$ cat config.mk
export PLATFORM = ihp-sg13g2
export DESIGN_NAME = nand_phy_dq_calib
export DESIGN_NICKNAME = d
export VERILOG_FILES = /design/src/rtl/nand_phy_dq_calib.sv
export SDC_FILE = /design/constraint.sdc
export NUM_CORES = 1
export LEC_CHECK = 0
export ABC_AREA = 1
export BUFFER_PORTS_ARGS = -buffer_cell sg13g2_buf_2
export CAP_MARGIN = 20
export CORE_MARGIN = 20
export CORE_UTILIZATION = 58
export CTS_CLUSTER_DIAMETER = 120
export CTS_CLUSTER_SIZE = 6
export DETAILED_ROUTE_END_ITERATION = 7
export PLACE_DENSITY = 0.79
export SLEW_MARGIN = 20
export SYNTH_ARGS = -nofsm -noshare
export SYNTH_HDL_FRONTEND = slang
export SYNTH_SLANG_ARGS = --single-unit
$ cat constraint.sdc
create_clock -name clk0 -period 2.2 [get_ports clk0]
set_input_delay 0.33 -clock clk0 [delete_from_list [all_inputs] [get_ports clk0]]
set_output_delay 0.33 -clock clk0 [all_outputs]
set_load 0.005 [all_outputs]
$ cat src/rtl/nand_phy_dq_calib.sv
`default_nettype none
// ============================================================================
// Module      : nand_phy_dq_calib
// Description : Read-capture calibration for the NAND DQ bus. Counts per-bit
//               instability near the clk0 and clk180 edges during a training
//               pattern and selects the safer re-timing edge for each bit.
//               Optional macro NAND_DQ_CALIB_OVERRIDE_EN adds a registered
//               manual override of calib_clk0_sel.
// Revision    : 1.0 - initial release
// ============================================================================
module nand_phy_dq_calib #(
    parameter int DQ_WIDTH      = 8,
    parameter int SETTLE_CYCLES = 4,
    parameter int SAMPLE_CYCLES = 16,
    parameter int CNT_W         = 5,
    parameter int ERR_THRESH    = 2
) (
    input  logic                clk0,
    input  logic                rst0,
    input  logic                calib_start,
    input  logic [DQ_WIDTH-1:0] calib_dq_rise_0,
    input  logic [DQ_WIDTH-1:0] calib_dq_rise_90,
    input  logic [DQ_WIDTH-1:0] calib_dq_rise_180,
    input  logic [DQ_WIDTH-1:0] calib_dq_rise_270,
`ifdef NAND_DQ_CALIB_OVERRIDE_EN
    input  logic                sel_override_en,
    input  logic [DQ_WIDTH-1:0] sel_override,
`endif
    output logic [DQ_WIDTH-1:0] calib_clk0_sel,
    output logic                calib_busy,
    output logic                calib_done,
    output logic [DQ_WIDTH-1:0] calib_fail
);

    // Phase counter must hold the larger of the two reload values.
    localparam int c_PC_MAX = (SETTLE_CYCLES > SAMPLE_CYCLES) ? (SETTLE_CYCLES - 1)
                                                              : (SAMPLE_CYCLES - 1);
    localparam int c_PC_W   = (c_PC_MAX > 0) ? $clog2(c_PC_MAX + 1) : 1;

    localparam logic [c_PC_W-1:0] c_SETTLE_LOAD = c_PC_W'(SETTLE_CYCLES - 1);
    localparam logic [c_PC_W-1:0] c_SAMPLE_LOAD = c_PC_W'(SAMPLE_CYCLES - 1);
    localparam logic [CNT_W-1:0]  c_CNT_MAX     = '1;
    localparam logic [31:0]       c_THRESH      = 32'(ERR_THRESH);

    typedef enum logic [2:0] {
        S_IDLE   = 3'd0,
        S_SETTLE = 3'd1,
        S_SAMPLE = 3'd2,
        S_DECIDE = 3'd3,
        S_DONE   = 3'd4
    } state_t;

    state_t              r_state;
    logic [c_PC_W-1:0]   r_cnt;
    logic                r_busy;
    logic                r_done;
    logic [DQ_WIDTH-1:0] r_fail;
    logic [DQ_WIDTH-1:0] r_sel_cal;
    logic [CNT_W-1:0]    r_err0   [DQ_WIDTH];
    logic [CNT_W-1:0]    r_err180 [DQ_WIDTH];

    logic                w_start_acc;
    logic [DQ_WIDTH-1:0] w_inst0;
    logic [DQ_WIDTH-1:0] w_inst180;
    logic [DQ_WIDTH-1:0] w_fail_dec;
    logic [DQ_WIDTH-1:0] w_sel_dec;
    logic [DQ_WIDTH-1:0] w_sel_cal_next;

    // A start is only honoured when no calibration is in flight.
    assign w_start_acc = calib_start && ((r_state == S_IDLE) || (r_state == S_DONE));

    // Per-bit instability detection and decision from the accumulated counts.
    for (genvar i = 0; i < DQ_WIDTH; i++) begin : g_bit
        assign w_inst0[i]    = (calib_dq_rise_0[i]   != calib_dq_rise_90[i]) ||
                               (calib_dq_rise_0[i]   != calib_dq_rise_270[i]);
        assign w_inst180[i]  = (calib_dq_rise_180[i] != calib_dq_rise_90[i]) ||
                               (calib_dq_rise_180[i] != calib_dq_rise_270[i]);
        assign w_fail_dec[i] = (32'(r_err0[i])   > c_THRESH) &&
                               (32'(r_err180[i]) > c_THRESH);
        // A failing bit keeps whatever edge it had; ties favour clk0.
        assign w_sel_dec[i]  = w_fail_dec[i] ? r_sel_cal[i]
                                             : (r_err0[i] <= r_err180[i]);
    end

    assign w_sel_cal_next = (r_state == S_DECIDE) ? w_sel_dec : r_sel_cal;

    // Calibration sequencer with registered status outputs.
    always_ff @(posedge clk0) begin
        if (rst0) begin
            r_state <= S_IDLE;
            r_cnt   <= '0;
            r_busy  <= 1'b0;
            r_done  <= 1'b0;
            r_fail  <= '0;
        end else begin
            case (r_state)
                S_IDLE, S_DONE: begin
                    if (calib_start) begin
                        r_state <= S_SETTLE;
                        r_cnt   <= c_SETTLE_LOAD;
                        r_busy  <= 1'b1;
                        r_done  <= 1'b0;
                    end
                end
                S_SETTLE: begin
                    if (r_cnt == '0) begin
                        r_state <= S_SAMPLE;
                        r_cnt   <= c_SAMPLE_LOAD;
                    end else begin
                        r_cnt <= r_cnt - 1'b1;
                    end
                end
                S_SAMPLE: begin
                    if (r_cnt == '0) begin
                        r_state <= S_DECIDE;
                    end else begin
                        r_cnt <= r_cnt - 1'b1;
                    end
                end
                S_DECIDE: begin
                    r_fail  <= w_fail_dec;
                    r_busy  <= 1'b0;
                    r_done  <= 1'b1;
                    r_state <= S_DONE;
                end
                default: begin
                    r_state <= S_IDLE;
                    r_busy  <= 1'b0;
                    r_done  <= 1'b0;
                end
            endcase
        end
    end

    // Saturating per-bit error counters, cleared on every accepted start.
    always_ff @(posedge clk0) begin
        if (rst0 || w_start_acc) begin
            for (int i = 0; i < DQ_WIDTH; i++) begin
                r_err0[i]   <= '0;
                r_err180[i] <= '0;
            end
        end else if (r_state == S_SAMPLE) begin
            for (int i = 0; i < DQ_WIDTH; i++) begin
                if (w_inst0[i] && (r_err0[i] != c_CNT_MAX)) begin
                    r_err0[i] <= r_err0[i] + 1'b1;
                end
                if (w_inst180[i] && (r_err180[i] != c_CNT_MAX)) begin
                    r_err180[i] <= r_err180[i] + 1'b1;
                end
            end
        end
    end

    // Calibrated edge selection; only moves on the DECIDE->DONE edge.
    always_ff @(posedge clk0) begin
        if (rst0) begin
            r_sel_cal <= '1;
        end else begin
            r_sel_cal <= w_sel_cal_next;
        end
    end

`ifdef NAND_DQ_CALIB_OVERRIDE_EN
    logic [DQ_WIDTH-1:0] r_sel_out;

    // Output register: manual value while overriding, calibrated value otherwise.
    always_ff @(posedge clk0) begin
        if (rst0) begin
            r_sel_out <= '1;
        end else if (sel_override_en) begin
            r_sel_out <= sel_override;
        end else begin
            r_sel_out <= w_sel_cal_next;
        end
    end

    assign calib_clk0_sel = r_sel_out;
`else
    assign calib_clk0_sel = r_sel_cal;
`endif

    assign calib_busy = r_busy;
    assign calib_done = r_done;
    assign calib_fail = r_fail;

endmodule
`default_nettype wire

==> results of run 1 <==
[state kept, by name (all words and copies together) (netlist names)]
signal          cells
calib_busy          1
calib_clk0_sel      8
calib_done          1
calib_fail          8
r_cnt               4
r_err0             40
r_err180           40
r_state             3
[metrics by stage]
| step | std cells | cell area [um^2] | worst slack [ps] | utilization, % |
|---|---|---|---|---|
| 3_5_place_dp | 1056 | 12800 | 743 | 66.4 |
| 2_1_floorplan | 1017 | 12500 | 1080 | - |
| 5_1_grt | 1080 | 13600 | 648 | 70.5 |
| 4_1_cts | 1080 | 13600 | 770 | 70.5 |
| 3_3_place_gp | 1056 | 12800 | 785 | 66.4 |
| 6_report | 1080 | 13600 | 760 | 70.5 |
[layer usage]
metal	vias up	track usage, %
Metal5	-	0
Metal4	0	0
Metal3	53	11.8
Metal2	2353	20.7
Metal1	3191	-
[cells by family (layout without fill, tap and decap cells)]
logic type | Yosys count | in the layout | synth area share (%)
compound gates | 104 | 104 | 8.27
xor+xnor | 21 | 21 | 2.60
buf+inv | 143 | 206 | 8.14
flops | 105 | 105 | 43.8
other cells | 1 | 105 | 0.0619
simple gates | 539 | 539 | 37.1
[report_power, final]
part           total [W]  switching [W]  internal [W]
combinational   0.000744       0.000487      0.000256
sequential       0.00287       0.000106       0.00277
clock            0.00165       0.000553       0.00110
[critical path: cells and delay by family (launching register included)]
kind                   cells  cell delay [ps]
DFF                        1              300
buffers and inverters      2              450
and+or+nand+nor            3              300
AOI/OAI and AO/OA          1              280
[synth_stat cells, drive strengths merged, types with 3 or more instances]
library cell and number:
nor2b 15, a21oi 80, xor2 14, inv 110
nand2b 15, nor2 126, nand3 94, nand2 264
nor3 3, o21ai 9, nand3b 13, a22oi 15
buf 33, dfrbpq 105, xnor2 7, nand4 8
[area by class of cell]
cell class | instances | area (um^2) | share of cell area [%]
Multi-Input combinational cell | 664 | 5630 | 41.4
Sequential cell | 105 | 5140 | 37.9
Tie cell | 105 | 762 | 5.61
Clock buffer | 17 | 749 | 5.52
Inverter | 110 | 648 | 4.77
Timing Repair Buffer | 72 | 617 | 4.54
Clock inverter | 7 | 38.1 | 0.280
[final timing paths]
| check | to | slack, ps | cells after the start |
|---|---|---|---|
| worst min-delay path | r_state[2] | 210 | 2 |
| worst max-delay path | r_err0[0][30] | 760 | 6 |
| worst max register to register | r_err0[0][30] | 760 | 6 |
| worst min register to register | calib_fail[5] | 290 | 2 |
==> reports/summary.txt, run 1 <==
fmax -> 694 MHz
crit end category -> flop
clk sinks -> 105
top cell type's share of synthesized area -> 43.8%
WL Metal3 -> 7.58 mm
max-fanout violation count -> 1
cell type contributing the most total cell area after synthesis -> dfrbpq_1
reg2reg start -> r_state[0]
proportion of layout cells with a drive suffix above 1 -> 10.2%
Inserted Clock Buffers -> 17
status -> complete, but fails checks
most frequent cells in the layout -> 253 x nand2_1, 114 x nor2_1, 105 x dfrbpq_1, 105 x tiehi, 102 x inv_1
Tcrit/Tclk final -> 65.5%
Final Power -> 0.00527 W
Synth Warn # -> 1
hold crit path type -> primary input to flop
main flop type after synthesis -> dfrbpq_1
top post-synthesis cells by area -> dfrbpq_1 44%, nand2_1 16%, nand3_1 7.3%
DR vias -> 5597
Mapped Area -> 11700 um^2
Final setup viols -> 0
Final nets -> 1110
die height -> 182 um
Gate Count Post-Synth -> 913
max-cap viol count -> 0
Fin Hold WS -> 208 ps
area delta synth->final -> 15.8%
TritonCTS clock tree -> done
critical path, cell by cell -> nor2_1, a21oi_1, buf_1, buf_1, nand3_1, nand2_1
Avg Vias per Cell -> 5.18
failing checks -> fanout limit
final RePlAce weighted congestion -> 0.498
Die Wd -> 182 um
Metal4 WL post-DR -> 212 um
Worst Skew -> 7.47 ps
dpl hpwl -> 14.6 mm
n_taps -> 0
DRT iter0 DRCs -> 203
vias in the first global route -> 5543
CTS root buffer -> buf_8
WL final -> 18.9 mm
crit path from -> r_state[0]
crit-path max cell delay -> 300 ps
Peak VDD IR -> 17.5 mV
Max-Slew Margin vs Limit -> 87.1%
routed len/inst -> 17.5 um
most common cell after layout, fill and taps aside -> nand2_1
First-pass DRT Iterations -> 4
distinct cell type count after synthesis -> 29
# IOs -> 53
antenna cells -> 0
leakage power -> 409 nW
clock latency on the worst-skew pair -> 300 ps
GRT Residual Overflow -> 0
core area -> 19300 um^2
crit path time final -> 1440 ps
Core Rows -> 36
crit path max-delay cell type -> dfrbpq_1
Buffers on Ports -> 52
Setup TNS Final -> 0 ps
Power Density -> 388 nW/um^2
DRC -> 0
gr usage total -> 7.85%
largest net degree at the start of global routing -> 17
CP Class -> flop to flop
CTS Hold Bufs -> 0
initial core utilization -> 60.9%
hold_sp -> rst0
CP most frequent cell -> buf_1
Worst-path clk slew -> 30 ps
WP data required -> 2380 ps
initial antenna violation count -> 0
CTS Buffer Depth -> 2
Post-CTS Setup Inserts -> 0
mean post-synth cell area -> 12.8 um^2
Routed Antenna Nets -> 0
max layer used -> Metal4
die area -> 33200 um^2
CP Launch Type -> flop
Crit Path Max Fanout -> 8
actual slew at the worst max-slew pin -> 324 ps
Final Hold Vio Count -> 0
unrepaired setup endpoints after global routing -> no
part of the Yosys area used for sequential elements -> 43.8%
synthesized flop and latch total -> 105
Metal2 Wirelength -> 11.1 mm
FILL cells -> 1003
Final Slew Violations -> 0
Critical Path AT -> 1620 ps
CTS resizes -> 0
first-pass GRT wire length -> 31.3 mm
H-tree Lvls -> 4
Note: power is estimated with default switching activity, not from simulation.
==> run 2, diff against run 1 <==
--- a/config.mk
+++ b/config.mk
@@ -9,7 +9,7 @@
 export BUFFER_PORTS_ARGS = -buffer_cell sg13g2_buf_2
 export CAP_MARGIN = 20
 export CORE_MARGIN = 20
-export CORE_UTILIZATION = 58
+export CORE_UTILIZATION = 55
 export CTS_CLUSTER_DIAMETER = 120
 export CTS_CLUSTER_SIZE = 6
 export DETAILED_ROUTE_END_ITERATION = 7
==> constraint.sdc (replaced) <==
create_clock -name clk0 -period 1.3 [get_ports clk0]
set_input_delay 0.195 -clock clk0 [delete_from_list [all_inputs] [get_ports clk0]]
set_output_delay 0.195 -clock clk0 [all_outputs]
set_load 0.005 [all_outputs]
==> run 2 against run 1 <==
Against the previous run:
- the run still ends with fanout limit unresolved
- non-clock buffer count rose by 10
- wire length grew 2.4%
- hold slack got worse by 120 ps
- final cell count grew 0.93%
- global-route usage down 0.13 points
- die area increased by 4.2%
- sequential power increased by 70%
==> reports/summary.txt, run 2 (synthesized netlist as in run 1, its figures left out) <==
dpl hpwl -> 15.1 mm
hold crit path type -> primary input to flop
reg2reg start -> r_state[0]
area delta synth->final -> 16.6%
routed len/inst -> 17.7 um
pre-CTS WS -> 1.68 ps
fin worst setup slack -> 79.0 ps
Metal2 Wirelength -> 10.6 mm
crit path time final -> 1220 ps
Final Hold Vio Count -> 0
CP Class -> flop to flop
clock latency on the worst-skew pair -> 300 ps
gr usage total -> 7.72%
leakage power -> 470 nW
final RePlAce weighted congestion -> 0.491
most frequent cells in the layout -> 253 x nand2_1, 114 x nor2_1, 105 x tiehi
critical path, cell by cell -> inv_8, nand4_1, buf_4, buf_1, nor2_2, nand2_2, inv_2, nand2_1, nand2_1
Core Rows -> 37
crit-path max cell delay -> 240 ps
Max-Slew Margin vs Limit -> 90.5%
n_taps -> 0
status -> complete, but fails checks
initial antenna violation count -> 0
CTS Buffer Depth -> 2
GRT Residual Overflow -> 0
# IOs -> 53
hold_sp -> rst0
DRT iter0 DRCs -> 282
Final Power -> 0.00898 W
H-tree Lvls -> 4
core area -> 20300 um^2
clk sinks -> 105
antenna cells -> 0
Crit Path Max Fanout -> 8
crit end category -> flop
failing checks -> fanout limit
Avg Vias per Cell -> 5.24
Inserted Clock Buffers -> 17
Critical Path AT -> 1400 ps
First-pass DRT Iterations -> 5
unrepaired setup endpoints after global routing -> no
Final Cell Area -> 13700 um^2
largest net degree at the start of global routing -> 17
max-fanout violation count -> 1
WL Metal3 -> 8.26 mm
initial core utilization -> 57.7%
Final Slew Violations -> 0
DRC -> 0
die area -> 34600 um^2
Tcrit/Tclk final -> 93.9%
Routed Antenna Nets -> 0
CP most frequent cell -> nand2_1
DR vias -> 5717
area of the multi-input gates -> 5630 um^2
CP Launch Type -> flop
Peak VDD IR -> 27.4 mV
Final nets -> 1120
TritonCTS clock tree -> done
proportion of layout cells with a drive suffix above 1 -> 11.0%
first-pass GRT wire length -> 31.6 mm
Die Wd -> 186 um
WL final -> 19.3 mm
die height -> 186 um
max-cap viol count -> 0
crit path from -> r_state[0]
DP Area -> 12900 um^2
CTS Hold Bufs -> 0
FILL cells -> 1077
fmax -> 819 MHz
vias in the first global route -> 5530
Metal4 WL post-DR -> 432 um
WP data required -> 1480 ps
Top Registers -> r_err0 x40, r_err180 x40
Buffers on Ports -> 52
actual slew at the worst max-slew pin -> 238 ps
CTS root buffer -> buf_8
Worst-path clk slew -> 30 ps
area occupied by registers -> 5150 um^2
Final setup viols -> 0
Setup TNS Final -> 0 ps
Power Density -> 656 nW/um^2
crit path max-delay cell type -> dfrbpq_2
Worst Skew -> 4.81 ps
final core occ -> 67.3%
most common cell after layout, fill and taps aside -> nand2_1
## run 2: cell types whose count changed in the layout (fill, tap and decap cells not counted), moves of 2 or more
cell | before | now
buf_2 | 52 | 58
buf_1 | 20 | 23
dfrbpq_1 | 105 | 103
dfrbpq_2 | 0 | 2
## run 2: worst paths after layout
| kind | to | slack [ps] | cells after the start |
|---|---|---|---|
| hold / removal | r_state[2] | 90 | 2 |
| setup reg to reg | r_err0[0][1] | 80 | 9 |
| hold reg to reg | calib_fail[6] | 290 | 2 |
| setup / recovery | r_err0[0][1] | 80 | 9 |
## run 2: layout make-up
| class | instances | share of cell area [%] |
|---|---|---|
| multi-input combinational | 664 | 41.2 |
| timing repair buffer | 82 | 5.17 |
| clock inverter | 7 | 0.278 |
| sequential | 105 | 37.6 |
| clock buffer | 17 | 5.48 |
| tie | 105 | 5.57 |
| inverter | 110 | 4.73 |
## run 2: worst max-delay path: cells and delay by family (launching register included)
kind / cells / cell delay [ps]
buffers and inverters: 4 / 380
flip-flops: 1 / 240
AND/OR/NAND/NOR: 5 / 470
## run 2: metrics by stage
| stage | std cells | hold WS (ps) |
|---|---|---|
| 2_1_floorplan | 1017 | 272 |
| 3_3_place_gp | 1063 | 276 |
| 3_5_place_dp | 1063 | 285 |
| 4_1_cts | 1087 | 63.5 |
| 5_1_grt | 1090 | 69.5 |
| 6_report | 1090 | 86.1 |
## run 2: power by group
part	switching, W	internal, W	total, W
sequential	0.000189	0.00469	0.00487
combinational	0.000845	0.000467	0.00131
clock	0.000934	0.00186	0.00279
## run 2: repair_timing
action	4_1_cts	5_1_grt
cloned	0	0
setup endpoints to repair	5	18
pin swaps	0	3
resized for setup	1	2
setup buffers	0	3
## run 2: routing by layer
layer | vias up | share of wire (%) | track usage, %
Metal5 | - | 0.026 | 0
Metal4 | 2 | 2.2 | 0.0131
Metal3 | 81 | 43 | 12.0
Metal2 | 2427 | 55 | 19.7
Metal1 | 3207 | - | -
==> run 3, diff against run 2 <==
--- a/config.mk
+++ b/config.mk
@@ -8,12 +8,14 @@
 export ABC_AREA = 1
 export BUFFER_PORTS_ARGS = -buffer_cell sg13g2_buf_2
 export CAP_MARGIN = 20
+export CORE_ASPECT_RATIO = 2
 export CORE_MARGIN = 20
 export CORE_UTILIZATION = 55
 export CTS_CLUSTER_DIAMETER = 120
 export CTS_CLUSTER_SIZE = 6
 export DETAILED_ROUTE_END_ITERATION = 7
 export PLACE_DENSITY = 0.79
+export SETUP_SLACK_MARGIN = 0.4
 export SLEW_MARGIN = 20
 export SYNTH_ARGS = -nofsm -noshare
 export SYNTH_HDL_FRONTEND = slang
==> run 3 against run 2 <==
Against the previous run:
- fmax is 5.1% higher
- sequential power about the same
- via count is 12% higher
- total power is 8.5% higher
- first-iteration DRC count is 62% higher
- sequential cell count is the same
- critical path depth did not move
- the run still ends with fanout limit unresolved
- clock skew increased by 4.2 ps
- cell area increased by 10%
- combinational power increased by 56%
- worst setup slack gained 59 ps
- clock power is 1% higher
==> reports/summary.txt, run 3 (synthesized netlist as in run 1, its figures left out) <==
CTS root buffer -> buf_8
actual slew at the worst max-slew pin -> 251 ps
status -> complete, but fails checks
P_int -> 0.00742 W
Worst Skew -> 9.06 ps
Switching Power -> 0.00233 W
Avg Vias per Cell -> 5.52
Buffers on Ports -> 52
Metal4 WL post-DR -> 1.44 mm
first-pass GRT wire length -> 35.8 mm
initial antenna violation count -> 0
Max-Slew Margin vs Limit -> 90.0%
DR vias -> 6397
crit end category -> flop
Metal2 Wirelength -> 13.9 mm
crit path max-delay cell type -> dfrbpq_2
final RePlAce weighted congestion -> 0.529
GRT Residual Overflow -> 0
WP data required -> 1480 ps
most frequent cells in the layout -> 183 x nand2_1, 105 x tiehi, 99 x inv_1
WL final -> 23.3 mm
clock latency on the worst-skew pair -> 300 ps
DP Area -> 13000 um^2
Bufs and invs on worst path -> 4
placed cell count -> 1067
clk sinks -> 105
initial core utilization -> 57.0%
Top delay family on crit path -> simple AND/OR/NAND/NOR gates
TritonCTS clock tree -> done
Fin Hold WS -> 173 ps
Reg power frac -> 50.0%
die height -> 247 um
Peak VDD IR -> 9.92 mV
final std cells w/o fill -> 1159
WL Metal3 -> 7.94 mm
Worst-path clk slew -> 30 ps
n_taps -> 0
Clock power frac -> 29.0%
max layer used -> Metal5
antenna cells -> 0
Core Rows -> 53
max-cap viol count -> 0
Final Hold Vio Count -> 0
First-pass DRT Iterations -> 5
# IOs -> 53
Power Density -> 647 nW/um^2
Inserted Clock Buffers -> 17
DRC -> 0
Tcrit/Tclk final -> 89.4%
Final Cell Area -> 15100 um^2
max-fanout violation count -> 1
vias in the first global route -> 5771
Final setup viols -> 0
fin worst setup slack -> 138 ps
most common cell after layout, fill and taps aside -> nand2_1
gr usage total -> 8.78%
Switching Share -> 23.9%
leakage power -> 439 nW
unrepaired setup endpoints after global routing -> yes
Final nets -> 1189
Die Wd -> 143 um
DRT iter0 DRCs -> 457
CP Launch Type -> flop
combinational power share -> 21.0%
largest net degree at the start of global routing -> 17
routed len/inst -> 20.1 um
Critical Path AT -> 1340 ps
Final Slew Violations -> 0
hold crit path type -> primary input to flop
Top Registers -> r_err0 x40, r_err180 x40
Routed Antenna Nets -> 0
crit-path max cell delay -> 230 ps
crit path time final -> 1160 ps
die area -> 35300 um^2
CP Class -> flop to flop
Setup TNS Final -> 0 ps
fmax -> 861 MHz
Crit Path Max Fanout -> 7
FILL cells -> 950
CTS Hold Bufs -> 0
dpl hpwl -> 16.4 mm
CTS Buffer Depth -> 2
pre-CTS WS -> 85.1 ps
proportion of layout cells with a drive suffix above 1 -> 25.3%
core area -> 20600 um^2
failing checks -> fanout limit
area delta synth->final -> 28.4%
H-tree Lvls -> 4
critical path, cell by cell -> inv_8, nand4_1, buf_4, buf_2, nor2_2, nand2_2, buf_1, nand3_1, nand2_1
-- run 3: changes by cell type in the layout (fill, tap and decap cells not counted), sizes merged --
| cell | previous run | this run |
|---|---|---|
| buf | 99 | 168 |
-- run 3: through the flow --
stage / util, % / power, W
floorplan: - / 0.00589
CTS: 70.4 / 0.00942
global route: 73.2 / 0.0101
finish: 73.2 / 0.00975
detailed placement: 63.2 / 0.00624
global placement: 63.2 / 0.00622
-- run 3: path summary, 6_finish.rpt --
path | from | to | slack [ps] | depth (start not counted)
max | r_state[0] | r_err0[0][22] | 140 | 9
min | calib_start | calib_busy | 170 | 3
max reg2reg | r_state[0] | r_err0[0][22] | 140 | 9
min reg2reg | calib_clk0_sel[6] | calib_clk0_sel[6] | 290 | 2
-- run 3: worst reg2reg max path, stage by stage, from the launching register on --
cell and delay, ps:
dfrbpq_2 230, inv_8 30, nand4_1 160, buf_4 150
buf_2 90, nor2_2 90, nand2_2 120, buf_1 100
nand3_1 40, nand2_1 50
-- run 3: metal layers --
layer,GRT usage (%),vias up
Metal1,-,3361
Metal2,25.3,2801
Metal3,11.0,231
Metal4,0.178,4
Metal5,0,-
-- run 3: cell type report --
cell class              instances  area [um^2]  share of cell area [%]
multi-input cells             664         6150                    40.8
inverters                     110          682                    4.53
clock inverters                 7         38.1                   0.253
tie cells                     105          762                    5.06
flip-flops and latches        105         5160                    34.2
repair buffers                151         1530                    10.2
clock buffers                  17          749                    4.97
-- run 3: repair_timing --
action,in CTS,in global routing
setup endpoints to repair,103,105
pin swaps,35,37
setup buffers,43,25
gates resized for setup,83,83
-- run 3: power by group through the flow --
stage	sequential (W)	combinational [W]	clock, W
2_1_floorplan	0.00482	0.00108	0
3_3_place_gp	0.00490	0.00132	0
3_5_place_dp	0.00491	0.00134	0
4_1_cts	0.00486	0.00171	0.00285
5_1_grt	0.00490	0.00223	0.00297
6_report	0.00488	0.00204	0.00283
